<file path="config.mk">
export PLATFORM = ihp-sg13g2
export DESIGN_NAME = rreq_rr_sequencer_flat
export DESIGN_NICKNAME = d
export VERILOG_FILES = /design/src/rtl/rreq_rr_sequencer_if.sv /design/src/rtl/rreq_rr_sequencer.sv /design/src/flat_wrapper.sv
export SDC_FILE = /design/constraint.sdc
export NUM_CORES = 1
export LEC_CHECK = 0
export BUFFER_PORTS_ARGS = -buffer_cell sg13g2_buf_1
export CAP_MARGIN = 25
export CORE_MARGIN = 20
export CORE_UTILIZATION = 40
export DETAILED_ROUTE_END_ITERATION = 6
export PLACE_DENSITY = 0.58
export SYNTH_ARGS = -nofsm -noshare
export SYNTH_HDL_FRONTEND = slang
export SYNTH_SLANG_ARGS = --single-unit
export TNS_END_PERCENT = 100
</file>
<file path="constraint.sdc">
create_clock -name clk -period 1.89 [get_ports clk]
set_input_delay 0.378 -clock clk [delete_from_list [all_inputs] [get_ports clk]]
set_output_delay 0.378 -clock clk [all_outputs]
set_load 0.01 [all_outputs]
</file>
<file path="src/rtl/rreq_rr_sequencer_if.sv">
// Handshake bundle between N clocked requesters, the round-robin sequencer and the Rreq/Rack channel.
// slave is the sequencer's view; master is the requester/channel side.
interface rreq_rr_sequencer_if #(
  parameter int N   = 4,
  parameter int IDW = 2
);
  logic [N-1:0]   go;
  logic [N-1:0]   done;
  logic [N-1:0]   grant;
  logic [IDW-1:0] grant_id;
  logic           busy;
  logic           Rreq;
  logic           Rack;
  logic           err;

  modport slave (
    input  go, Rack,
    output done, grant, grant_id, busy, Rreq, err
  );

  modport master (
    output go, Rack,
    input  done, grant, grant_id, busy, Rreq, err
  );
endinterface

</file>
<file path="src/rtl/rreq_rr_sequencer.sv">
// Round-robin sequencer: N level requesters share one four-phase Rreq/Rack channel, one handshake per grant.
// go->Rreq 1 cycle, Rack->reaction SYNC_STAGES+1 cycles; a stalled handshake is aborted and flagged in err.
module rreq_rr_sequencer #(
  parameter int N           = 4,
  parameter int IDW         = 2,
  parameter int SYNC_STAGES = 2,
  parameter int TIMEOUT     = 64
) (
  input  logic               clk,
  input  logic               rst,
  rreq_rr_sequencer_if.slave bus
);
  localparam int CW = (TIMEOUT < 2) ? 1 : $clog2(TIMEOUT + 1);
  localparam logic [CW-1:0]  TO_LAST = CW'(TIMEOUT - 1);
  localparam logic [IDW-1:0] LAST_ID = IDW'(N - 1);

  typedef enum logic [1:0] {IDLE, REQ, ACK_LO} state_t;

  state_t                 state;
  logic [SYNC_STAGES-1:0] sync;
  logic [SYNC_STAGES-1:0] primed;
  logic                   rack_s;
  logic                   sync_ok;
  logic [IDW-1:0]         ptr;
  logic [IDW-1:0]         pick;
  logic                   pick_vld;
  logic [IDW:0]           idx;
  logic [IDW-1:0]         next_ptr;
  logic [CW-1:0]          cnt;
  logic                   expired;
  logic                   finish;

  logic [N-1:0]           done;
  logic [N-1:0]           grant;
  logic [IDW-1:0]         grant_id;
  logic                   busy;
  logic                   rreq;
  logic                   err;

  assign rack_s   = sync[SYNC_STAGES-1];
  // Right after reset the synchroniser still holds cleared flops, not real Rack
  // samples; granting is held off until it has refilled so a stale ack is seen.
  assign sync_ok  = primed[SYNC_STAGES-1];
  assign next_ptr = (grant_id == LAST_ID) ? '0 : grant_id + 1'b1;
  assign expired  = (TIMEOUT != 0) && (cnt == TO_LAST);
  assign finish   = expired || ((state == ACK_LO) && !rack_s);

  // First set go at or after ptr, wrapping modulo N.
  always_comb begin
    pick     = '0;
    pick_vld = 1'b0;
    idx      = '0;
    for (int k = N - 1; k >= 0; k--) begin
      idx = {1'b0, ptr} + (IDW + 1)'(k);
      if (idx >= (IDW + 1)'(N)) idx = idx - (IDW + 1)'(N);
      if (bus.go[idx[IDW-1:0]]) begin
        pick     = idx[IDW-1:0];
        pick_vld = 1'b1;
      end
    end
  end

  always_ff @(posedge clk) begin
    if (rst) begin
      state    <= IDLE;
      sync     <= '0;
      primed   <= '0;
      ptr      <= '0;
      cnt      <= '0;
      done     <= '0;
      grant    <= '0;
      grant_id <= '0;
      busy     <= 1'b0;
      rreq     <= 1'b0;
      err      <= 1'b0;
    end else begin
      sync   <= SYNC_STAGES'({sync, bus.Rack});
      primed <= SYNC_STAGES'({primed, 1'b1});
      done   <= '0;
      case (state)
        IDLE: begin
          if (sync_ok && !rack_s && pick_vld) begin
            state    <= REQ;
            grant    <= N'(1) << pick;
            grant_id <= pick;
            busy     <= 1'b1;
            rreq     <= 1'b1;
            cnt      <= '0;
          end
        end
        REQ, ACK_LO: begin
          cnt <= cnt + 1'b1;
          // Watchdog expiry wins over a completing ack in the same cycle.
          if (finish) begin
            done     <= expired ? '0 : grant;
            err      <= err | expired;
            ptr      <= next_ptr;
            grant    <= '0;
            grant_id <= '0;
            busy     <= 1'b0;
            rreq     <= 1'b0;
            state    <= IDLE;
          end else if ((state == REQ) && rack_s) begin
            rreq  <= 1'b0;
            state <= ACK_LO;
          end
        end
        default: state <= IDLE;
      endcase
    end
  end

  assign bus.done     = done;
  assign bus.grant    = grant;
  assign bus.grant_id = grant_id;
  assign bus.busy     = busy;
  assign bus.Rreq     = rreq;
  assign bus.err      = err;
endmodule
</file>
<file path="src/flat_wrapper.sv">
// flat-port wrapper written by rule: the top's interface ports become plain ports
module rreq_rr_sequencer_flat 
#(
  parameter int N           = 4,
  parameter int IDW         = 2,
  parameter int SYNC_STAGES = 2,
  parameter int TIMEOUT     = 64
)
  (clk, rst, bus_go, bus_Rack, bus_done, bus_grant, bus_grant_id, bus_busy, bus_Rreq, bus_err);
  rreq_rr_sequencer_if #(.N(N), .IDW(IDW)) bus_i ();
  input  logic clk;
  input  logic rst;
  input wire logic [$bits(bus_i.go)-1:0] bus_go;
  input wire logic [$bits(bus_i.Rack)-1:0] bus_Rack;
  output wire logic [$bits(bus_i.done)-1:0] bus_done;
  output wire logic [$bits(bus_i.grant)-1:0] bus_grant;
  output wire logic [$bits(bus_i.grant_id)-1:0] bus_grant_id;
  output wire logic [$bits(bus_i.busy)-1:0] bus_busy;
  output wire logic [$bits(bus_i.Rreq)-1:0] bus_Rreq;
  output wire logic [$bits(bus_i.err)-1:0] bus_err;
  assign bus_i.go = bus_go;
  assign bus_i.Rack = bus_Rack;
  assign bus_done = bus_i.done;
  assign bus_grant = bus_i.grant;
  assign bus_grant_id = bus_i.grant_id;
  assign bus_busy = bus_i.busy;
  assign bus_Rreq = bus_i.Rreq;
  assign bus_err = bus_i.err;
  rreq_rr_sequencer #(.N(N), .IDW(IDW), .SYNC_STAGES(SYNC_STAGES), .TIMEOUT(TIMEOUT)) u_core (.clk(clk), .rst(rst), .bus(bus_i));
endmodule
</file>
; ---- Yosys cells after proc, flatten, opt, wreduce, memory -nomap -nowiden
; Index checks and enable logic that the tools add are counted.
[classes]
add_sub_neg = 9
multipliers = 0
div = 0
n_lt_le_gt_ge = 8
n_eq_ne = 7
n_shift = 1
n_mux = 40
bitwise = 3
n_reduce_logical = 15
[op_table]
columns = op, count
row1 = $mux 2, 14
row2 = $pmux 7 s2, 1
row3 = $mux 1, 13
row4 = $lt 2x3->1 const B, 4
row5 = $ge 3x3->1 const B, 3
row6 = $bmux 1 s2, 4
row7 = $mux 4, 2
row8 = $pmux 2 s2, 2
row9 = $pmux 4 s2, 1
row10 = $sub 2x1->2 const B, 4
row11 = $add 7x1->7 const B, 1
row12 = $eq 7x6->1 const B, 1
row13 = $mux 7, 1
row14 = $add 2x2->3 const B, 2
row15 = $reduce_and 2->1, 3
row16 = $reduce_and 3->1, 2
row17 = $eq 2x2->1 const B, 2
row18 = $logic_and 1x1->1, 4
row19 = $ne 2x1->1 const B, 2
row20 = $pmux 1 s2, 2
row21 = $reduce_or 4->1, 1
row22 = $shl 1x2->4 const A, 1
row23 = $add 2x1->3 const B, 1
row24 = $ge 2x3->1 const B, 1
row25 = other kinds (10), 11
[word_totals]
register_bits = 28
latch_bits = 0
ram_bits = 0
rom_bits = 0
inputBits = 7
out_inout_bits = 13
mem_count = 0

; ---- Longest topological paths before layout
; Gate-level depths: netlist (run 1).
[depth]
word_depth = 12
mapped_depth = 6

; ---- Worst setup path before layout (run 1)
; Ideal clock, no wire load.
[synth_path]
path_kind = input port to flip-flop
from = input bus_go[0]
to = register u_core.rreq, in the netlist u_core.bus.Rreq
setup_ns = 0.124
t_arrival_ns = 1.002
slack_ns = 0.764
cell_stages = 6
path_buffers = 1
cell_sequence = or4_1 -> nand2_1 -> nor2_1 -> buf_1 -> o21ai_1 -> nor3_1
[synth_via]
elab_chain_cells = 9
word_cells_on_any_way = 15
[synth_rtl]
columns = item, line
row1 = from (decl), flat_wrapper.sv:13  ; input wire logic [$bits(bus_i.go)-1:0] bus_go;
row2 = $bmux 1 s2, rreq_rr_sequencer.sv:56  ; if (bus.go[idx[IDW-1:0]]) begin
row3 = $mux 1 (not written as such), rreq_rr_sequencer.sv:56
row4 = $mux 1 (3 in a row), rreq_rr_sequencer.sv:56
row5 = $mux 1 (*), rreq_rr_sequencer.sv:56
row6 = $logic_and 1x1->1 (*), rreq_rr_sequencer.sv:82  ; if (sync_ok && !rack_s && pick_vld) begin
row7 = $ne 2x1->1 (no source line) (*), -
row8 = $reduce_and 3->1 (no source line) (*), -
row9 = to (signal assigned), rreq_rr_sequencer.sv:74  ; rreq <= 1'b0;
row10 = to (signal assigned), rreq_rr_sequencer.sv:87  ; rreq <= 1'b1;
row11 = to (signal assigned), rreq_rr_sequencer.sv:101  ; rreq <= 1'b0;
row12 = to (decl), rreq_rr_sequencer.sv:37  ; logic rreq;
; Every way passes the cells marked *; elsewhere a longest branch is shown, timed or not. The select of a mux whose other input is x is not followed.
; A chain may end at the register's enable or synchronous reset.

; ---- Worst setup path in the final report (run 1)
[layout_path]
from = register u_core.cnt[0]
to = register u_core.grant_id[0], in the netlist u_core.bus.grant_id[0]
[layout_via]
elab_chain_cells = 4
[layout_rtl]
columns = item, line
row1 = from (decl), rreq_rr_sequencer.sv:29  ; logic [CW-1:0] cnt;
row2 = from (signal assigned), rreq_rr_sequencer.sv:92  ; cnt <= cnt + 1'b1;
row3 = $eq 7x6->1, rreq_rr_sequencer.sv:45  ; assign expired = (TIMEOUT != 0) && (cnt == TO_LAST);
row4 = $logic_or 1x1->1, rreq_rr_sequencer.sv:46  ; assign finish = expired || ((state == ACK_LO) && !rack_s);
row5 = $ne 2x1->1 (no source line), -
row6 = $reduce_and 3->1 (no source line), -
row7 = to (signal assigned), rreq_rr_sequencer.sv:85  ; grant_id <= pick;
row8 = to (decl), rreq_rr_sequencer.sv:35  ; logic [IDW-1:0] grant_id;
; No other way between the ends.

==> run_results.csv, run 1 <==
group,metric,value,unit
worst_setup_path,critPathBufInv,0,
worst_setup_path,path_max_fanout,8,
run,drv_cap,0,
drt,vias,1153,
worst_setup_path,worst_setup_path_end_kind,"flip-flop",
timing,min_period_over_period,0.7104,
worst_setup_path,crit_arrival,1.42,ns
min_path,worstHoldPathType,"reg -> reg",
yosys,yosys.area.top_type,"dfrbpq_1",
yosys,synth_ff_type,"dfrbpq_1",
timing,slew_headroom,0.8574,
clock_tree,hold_buffers,0,
global_routing,grt_usage,0.04419,
placement,placed_area,2899,um^2
global_routing,overflow,0,
timing,min_period,1.343,ns
worst_setup_path,cp-start-kind,"flip-flop",
drt,metal2Wirelength,2.245,mm
yosys,synthDistinctLibCells,26,
timing,hold_viol,0,
drt,vias_per_cell,5.597,
timing,setup_viol,0,
floorplanning,die_y,119.9,um
global_routing,grt_max_degree,9,
floorplanning,start_util,0.4244,
yosys,synth_compound_area_frac,0.1221,
worst_setup_path,cpLargestDelayFamily,"simple AND/OR/NAND/NOR gates",
yosys,synthCells,154,
clock_tree,cts_setup_buffers,0,
cells_and_area,final_layout_size_suffix_gt1_frac,0.03398,
clock_tree,root_buffer,"buf_4",
floorplanning,num_rows,20,
floorplanning,die_x,119.9,um
worst_setup_path,cp.required,1.97,ns
yosys,synth_comb_area_leader,"simple AND/OR/NAND/NOR gates",
cells_and_area,n_antenna_cell,0,
timing,fin_hold_ws,0.2673,ns
cells_and_area,syn_to_final_growth,16.25,%
power,finalPower,1.101,mW
placement,numPortBuffers,19,
timing,layout_setup_ws,0.5473,ns
drt,antenna_left,0,
clock_tree,htreeDepth,2,
yosys,yosys-mux-area-fraction,0.02129,
worst_setup_path,crit_chain,"and3_2 > nand3_1 > a221oi_1 > nand2b_1 > a21oi_1",
drt,drt_wl_total,4.196,mm
cells_and_area,nFillCells,377,
global_routing,grt_first_pass_wirelength,6.904,mm
cells_and_area,finalInstanceArea,2972,um^2
yosys,syn_area_per_cell,16.60,um^2
cells_and_area,layoutNonFillerInstCount,206,
global_routing,antenna_found_initial,0,
yosys,yosys_warnings,1,
drt,top_layer_used,"Metal4",
clock_tree,cts.clk_slew.worst_paths,0.05,ns
cells_and_area,finalCoreUtilization,0.4934,
floorplanning,n_tap_cell,0,
worst_setup_path,worst_path_largest_cell_delay,0.38,ns
placement,dp_hpwl,3.388,mm
drt,drt-initial-drc-count,41,
yosys,syn_area,2556,um^2
placement,gp_congestion,0.5135,
yosys,synth_top_area_share,0.5366,
drt,drc,0,
yosys,synth_seq_cells,28,
power,leakage,195.6,nW
placement,dp.cells,201,
yosys,seq_area_frac_synth,0.5366,
clock_tree,clk_path_buf_depth,2,
clock_tree,clock-sinks,28,
power,vdd_drop_max,2661,uV
timing,drv_fanout,0,
floorplanning,die_area,14390,um^2
global_routing,grt_pass1_vias,1188,
yosys,synth_area_leaders,"dfrbpq_1 (54%), a21oi_1 (6.7%), nand2b_1 (3.2%), nor2b_1 (3.2%), nand2_1 (3.1%)",
clock_tree,ctsResizeCount,0,
worst_setup_path,slowest_stage,"a221oi_1",
timing,timing.setup.tns,0,ns
power,p_per_area,370.5,nW/um^2
timing,worst_slew_pin_slew,0.3576,ns
drt,wl_metal4,23,um
timing,rsz0062_at_grt,"no",
placement,place_ws,0.4393,ns
drt,wire_per_inst,20.37,um
yosys,synth_most_common_cell,"dfrbpq_1",
cells_and_area,nNetsFinal,215,
worst_setup_path,critical_path_class,"reg -> reg",
yosys,synth_common_cells,"dfrbpq_1 (28), a21oi_1 (19), nand2_1 (11)",
yosys,synthSimpleGateAreaFrac,0.2534,
status,status,"finished, final reports clean",
timing,slew_violations,0,
floorplanning,io_pins,20,
floorplanning,core,6024,um^2
clock_tree,cts_tree,"done",
clock_tree,clk_latency,0.20,ns
timing,fin_skew,0.003892,ns
drt,wl_metal3,1.926,mm
timing,fmax,0.7448,GHz
clock_tree,numCtsBuffers,5,
yosys,synth_xor_area_frac,0.02839,
drt,first_pass_iters,4,
## metal layers
| metal | vias to the layer above | GRT usage |
|---|---|---|
| Metal2 | 516 | 0.1076 |
| Metal5 | - | 0 |
| Metal4 | 0 | 0 |
| Metal1 | 627 | - |
| Metal3 | 10 | 0.07336 |
## where the power goes
part / internal, mW / switching (mW) / total (mW)
sequential: 0.815 / 0.00725 / 0.822
clock: 0.0978 / 0.115 / 0.213
combinational: 0.0262 / 0.0398 / 0.0660
total: 0.939 / 0.162 / 1.10
## cell usage in the layout, fill, tap and decap left out
master and instances:
a21o_1 2, a21oi_1 19, a221oi_1 4, a22oi_1 1, and2_1 8, and3_2 1
buf_1 24, buf_2 1, buf_4 5, dfrbpq_1 28, inv_1 10, mux2_1 3
nand2_1 11, nand2b_1 9, nand3_1 5, nand3b_1 4, nand4_1 1, nor2_1 9
nor2b_1 9, nor3_1 5, nor4_1 3, o21ai_1 5, or2_1 3, or3_1 1
or4_1 2, tiehi 28, xnor2_1 3, xor2_1 2
## worst reg2reg max path, stage delays in order, from the launching register on
cell	delay, ns
dfrbpq_1	0.26
and3_2	0.19
nand3_1	0.18
a221oi_1	0.38
nand2b_1	0.15
a21oi_1	0.06
## layout make-up
class                   count  area, um^2  share of cell area
multi-input cells         110        1087              0.3657
tie cells                  28       203.2             0.06838
flip-flops and latches     28        1372              0.4615
repair buffers             25       183.3             0.06166
clock buffers               5       72.58             0.02442
inverters                  10       54.43             0.01832
## path summary, 6_finish.rpt
path,start,endpoint,slack (ns),cells past startpoint
max,u_core.cnt[0],u_core.bus.grant_id[0],0.55,5
min,u_core.sync[0],u_core.sync[1],0.27,1
max reg2reg,u_core.cnt[0],u_core.bus.grant_id[0],0.55,5
min reg2reg,u_core.sync[0],u_core.sync[1],0.27,1
## cell families (layout without fill, tap and decap cells)
kind of cell	Yosys count	count (layout)
buffers and inverters	15	40
multiplexers	3	3
flip-flops	28	28
other	1	28
AND/OR/NAND/NOR	71	71
AO/OA/AOI/OAI	31	31
XOR/XNOR	5	5
## flip-flops by register name, indices dropped and copies added, names as in the netlist
signal / flops
u_core.cnt: 7
u_core.bus.done: 4
u_core.bus.grant: 4
u_core.bus.grant_id: 2
u_core.primed: 2
u_core.ptr: 2
u_core.state: 2
u_core.sync: 2
u_core.bus.Rreq: 1
u_core.bus.busy: 1
u_core.bus.err: 1
No activity file was read; power rests on OpenSTA's default activity.
==> run 2, diff against run 1 <==
Clock period 1.89 ns to 1.4 ns, I/O delays scaled along.
==> run_results.csv, run 2 (same netlist as run 1, synthesis figures left out) <==
group,metric,value,unit
power,p_per_area,497.4,nW/um^2
clock_tree,clock-sinks,28,
clock_tree,numCtsBuffers,5,
clock_tree,clk_latency,0.19,ns
worst_setup_path,worst_setup_path_end_kind,"flip-flop",
global_routing,overflow,0,
placement,place_ws,0.06437,ns
clock_tree,cts_tree,"done",
worst_setup_path,cp.required,1.48,ns
cells_and_area,regMostFlops,"u_core.cnt",
timing,drv_fanout,0,
global_routing,grt_pass1_vias,1192,
timing,worst_slew_pin_slew,0.3287,ns
floorplanning,die_y,119.9,um
placement,gp_congestion,0.5134,
floorplanning,die_x,119.9,um
timing,rsz0062_at_grt,"no",
floorplanning,die_area,14390,um^2
min_path,worstHoldStart,"bus_Rack",
timing,slew_violations,0,
clock_tree,clk_path_buf_depth,2,
clock_tree,root_buffer,"buf_4",
cells_and_area,syn_to_final_growth,17.74,%
worst_setup_path,path_max_fanout,8,
run,drv_cap,0,
drt,vias_per_cell,5.412,
min_path,worstHoldPathType,"in -> reg",
drt,drc,0,
worst_setup_path,critical_path_class,"reg -> reg",
cells_and_area,nNetsFinal,220,
timing,fmax,0.7976,GHz
worst_setup_path,cp-start-kind,"flip-flop",
timing,fin_skew,0.006767,ns
timing,hold_viol,0,
clock_tree,htreeDepth,2,
global_routing,antenna_found_initial,0,
floorplanning,num_rows,20,
cells_and_area,n_antenna_cell,0,
drt,antenna_left,0,
timing,layout_setup_ws,0.1462,ns
clock_tree,cts.clk_slew.worst_paths,0.05,ns
placement,dp.cells,205,
timing,min_period_over_period,0.8956,
placement,dp_hpwl,3.420,mm
timing,min_period,1.254,ns
cells_and_area,layout_common_cells,"buf_1 (28), dfrbpq_1 (28), tiehi (28)",
global_routing,grt_first_pass_wirelength,6.926,mm
floorplanning,start_util,0.4244,
clock_tree,ctsResizeCount,0,
timing,setup_viol,0,
cells_and_area,final_layout_size_suffix_gt1_frac,0.03791,
timing,slew_headroom,0.8689,
drt,drt_wl_total,4.223,mm
global_routing,grt_usage,0.04310,
cells_and_area,reg.largest.list,"u_core.cnt (7), u_core.bus.done (4), u_core.bus.grant (4)",
worst_setup_path,r2r_start,"u_core.cnt[0]",
placement,numPortBuffers,19,
drt,vias,1142,
floorplanning,core,6024,um^2
floorplanning,n_tap_cell,0,
timing,timing.setup.tns,0,ns
timing,fin_hold_ws,0.2290,ns
cells_and_area,finalCoreUtilization,0.4997,
drt,first_pass_iters,4,
cells_and_area,layoutNonFillerInstCount,211,
worst_setup_path,crit_arrival,1.34,ns
drt,drt-initial-drc-count,59,
power,leakage,193.1,nW
floorplanning,io_pins,20,
drt,wire_per_inst,20.01,um
status,status,"finished, final reports clean",
worst_setup_path,crit_path_start,"u_core.cnt[0]",
global_routing,grt_max_degree,9,
cells_and_area,largest_reg_flops,7,
power,vdd_drop_max,5025,uV
cells_and_area,nFillCells,377,
==> run 2: report_power, final <==
part	internal [mW]	total (mW)	switching [mW]
registers	1.10	1.11	0.00987
logic	0.0378	0.0928	0.0550
clock network	0.132	0.295	0.162
total	1.27	1.50	0.227
==> run 2: layout make-up <==
type | instances | area [um^2] | area share
clock buffers | 5 | 72.58 | 0.02411
inverters | 10 | 54.43 | 0.01808
multi-input cells | 110 | 1087 | 0.3611
flip-flops and latches | 28 | 1372 | 0.4557
tie cells | 28 | 203.2 | 0.06751
repair buffers | 30 | 221.4 | 0.07354
==> run 2: repair_timing <==
item	in CTS	in global routing
hold buffers	0	0
setup buffers	0	1
endpoints found under the setup margin	0	6
==> run 2: final timing paths <==
| kind | end | slack, ns | depth (start not counted) |
|---|---|---|---|
| worst max register to register | u_core.ptr[1] | 0.15 | 5 |
| worst min register to register | u_core.sync[1] | 0.26 | 1 |
| worst min-delay path | u_core.sync[0] | 0.23 | 2 |
| worst max-delay path | u_core.ptr[1] | 0.15 | 5 |
==> run 2: routing by layer <==
metal | wire (um) | global-route usage | share of wire
Metal3 | 1949 | 0.07436 | 0.46
Metal2 | 2203 | 0.1012 | 0.52
Metal4 | 70 | 0 | 0.017
Metal5 | 0 | 0 | 0
==> run 2: per-stage QoR <==
step	power, mW	cell area, um^2
after CTS	1.504	3001
final	1.497	3010
after global placement	1.213	2928
after floorplan	1.185	2752
after global routing	1.544	3010
after detailed placement	1.216	2928
==> run 2: critical path: stages (launching register included) <==
cell and delay, ns:
dfrbpq_1 0.27, and3_2 0.20, nand3_1 0.20, a21oi_1 0.15
or2_1 0.16, mux2_1 0.17
==> run 3, diff against run 2 <==
==> constraint.sdc (replaced) <==
create_clock -name clk -period 1.4 [get_ports clk]
set_input_delay 0.21 -clock clk [delete_from_list [all_inputs] [get_ports clk]]
set_output_delay 0.21 -clock clk [all_outputs]
set_load 0.01 [all_outputs]
==> run_results.csv, run 3 (same netlist as run 1, synthesis figures left out) <==
group,metric,value,unit
status,status,"finished, final reports clean",
clock_tree,htreeDepth,2,
floorplanning,io_pins,20,
clock_tree,hold_buffers,0,
placement,gp_congestion,0.5130,
timing,fmax,0.8222,GHz
clock_tree,clock-sinks,28,
timing,worst_slew_pin_slew,0.3229,ns
cells_and_area,finalCoreUtilization,0.4994,
clock_tree,root_buffer,"buf_4",
timing,fin_hold_ws,0.1530,ns
cells_and_area,regMostFlops,"u_core.cnt",
power,vdd_drop_max,5170,uV
drt,drc,0,
clock_tree,cts_tree,"done",
timing,rsz0062_at_grt,"no",
cells_and_area,finalInstanceArea,3008,um^2
cells_and_area,layout_common_cells,"buf_1 (29), dfrbpq_1 (28), tiehi (28)",
timing,drv_fanout,0,
cells_and_area,reg.largest.list,"u_core.cnt (7), u_core.bus.done (4), u_core.bus.grant (4)",
clock_tree,cts.clk_slew.worst_paths,0.05,ns
worst_setup_path,worst_setup_path_end_kind,"flip-flop",
power,leakage,196.6,nW
power,p_per_area,499.0,nW/um^2
global_routing,antenna_found_initial,0,
drt,drt-initial-drc-count,71,
power,p_switching,0.2312,mW
clock_tree,ctsResizeCount,0,
floorplanning,n_tap_cell,0,
global_routing,grt_first_pass_wirelength,7.156,mm
global_routing,grt_usage,0.04484,
run,drv_cap,0,
global_routing,grt_max_degree,9,
worst_setup_path,cp-start-kind,"flip-flop",
power,pwr-share-seq,0.739,
drt,drt_wl_total,4.378,mm
cells_and_area,syn_to_final_growth,17.67,%
placement,dp_hpwl,3.553,mm
drt,antenna_left,0,
cells_and_area,n_antenna_cell,0,
timing,fin_skew,0.006654,ns
power,clkPwrFrac,0.198,
floorplanning,num_rows,20,
timing,min_period_over_period,0.8688,
timing,setup_viol,0,
worst_setup_path,path_max_fanout,8,
power,p_sw_frac,0.1540,
drt,first_pass_iters,4,
drt,wl_metal4,57,um
timing,slew_violations,0,
power,finalPower,1.501,mW
global_routing,grt_pass1_vias,1199,
placement,numPortBuffers,19,
placement,placed_area,2927,um^2
clock_tree,numCtsBuffers,5,
timing,timing.setup.tns,0,ns
power,p_comb_frac,0.063,
drt,metal2Wirelength,2.327,mm
worst_setup_path,critical_path_class,"reg -> reg",
drt,wl_metal3,1.993,mm
cells_and_area,nNetsFinal,220,
min_path,worstHoldPathType,"in -> reg",
floorplanning,die_y,119.9,um
floorplanning,start_util,0.4244,
clock_tree,clk_path_buf_depth,2,
placement,dp.cells,205,
worst_setup_path,cp.required,1.49,ns
drt,vias_per_cell,5.393,
cells_and_area,final_common_cell,"buf_1",
floorplanning,core,6024,um^2
global_routing,overflow,0,
power,p_int,1.270,mW
worst_setup_path,crit_arrival,1.30,ns
floorplanning,die_area,14390,um^2
cells_and_area,largest_reg_flops,7,
clock_tree,clk_latency,0.20,ns
timing,min_period,1.216,ns
drt,wire_per_inst,20.75,um
timing,layout_setup_ws,0.1837,ns
timing,slew_headroom,0.8712,
placement,place_ws,0.1077,ns
timing,hold_viol,0,
floorplanning,die_x,119.9,um
cells_and_area,layoutNonFillerInstCount,211,
drt,vias,1138,
cells_and_area,final_layout_size_suffix_gt1_frac,0.03318,
[run 3: what timing repair did]
action,in CTS,in global routing
endpoints found under the setup margin,0,6
endpoints found under the hold margin,0,0
setup buffers,0,1
[run 3: area by class of cell]
class,count,area [um^2]
fill,364,3016
sequential,28,1372
multi-input combinational,110,1087
timing repair buffer,30,219.5
tie,28,203.2
clock buffer,5,72.58
inverter,10,54.43
[run 3: routing by layer]
| layer | up-vias | part of all wire | GRT usage |
|---|---|---|---|
| Metal2 | 484 | 0.53 | 0.1089 |
| Metal4 | 0 | 0.013 | 0 |
| Metal1 | 632 | - | - |
| Metal5 | - | 0 | 0 |
| Metal3 | 22 | 0.46 | 0.07462 |
[run 3: final timing paths]
check | from | end | slack, ns | cells after the start
worst min register to register | u_core.primed[0] | u_core.primed[1] | 0.27 | 1
worst max-delay path | u_core.cnt[0] | u_core.ptr[1] | 0.18 | 5
worst min-delay path | bus_Rack | u_core.sync[0] | 0.15 | 2
worst max register to register | u_core.cnt[0] | u_core.ptr[1] | 0.18 | 5
[run 3: power groups by stage]
stage	Clock, mW	Sequential [mW]	Combinational, mW
finish	0.297	1.11	0.0943
floorplan	0	1.12	0.0609
CTS	0.309	1.11	0.0912
global placement	0	1.12	0.0883
global route	0.337	1.11	0.105
detailed placement	0	1.13	0.0909
[run 3: worst max-delay path: stages (launching register included)]
cell and delay (ns):
dfrbpq_1 0.27, and3_2 0.19, nand3_1 0.18, a21oi_1 0.13, or2_1 0.15, mux2_1 0.17
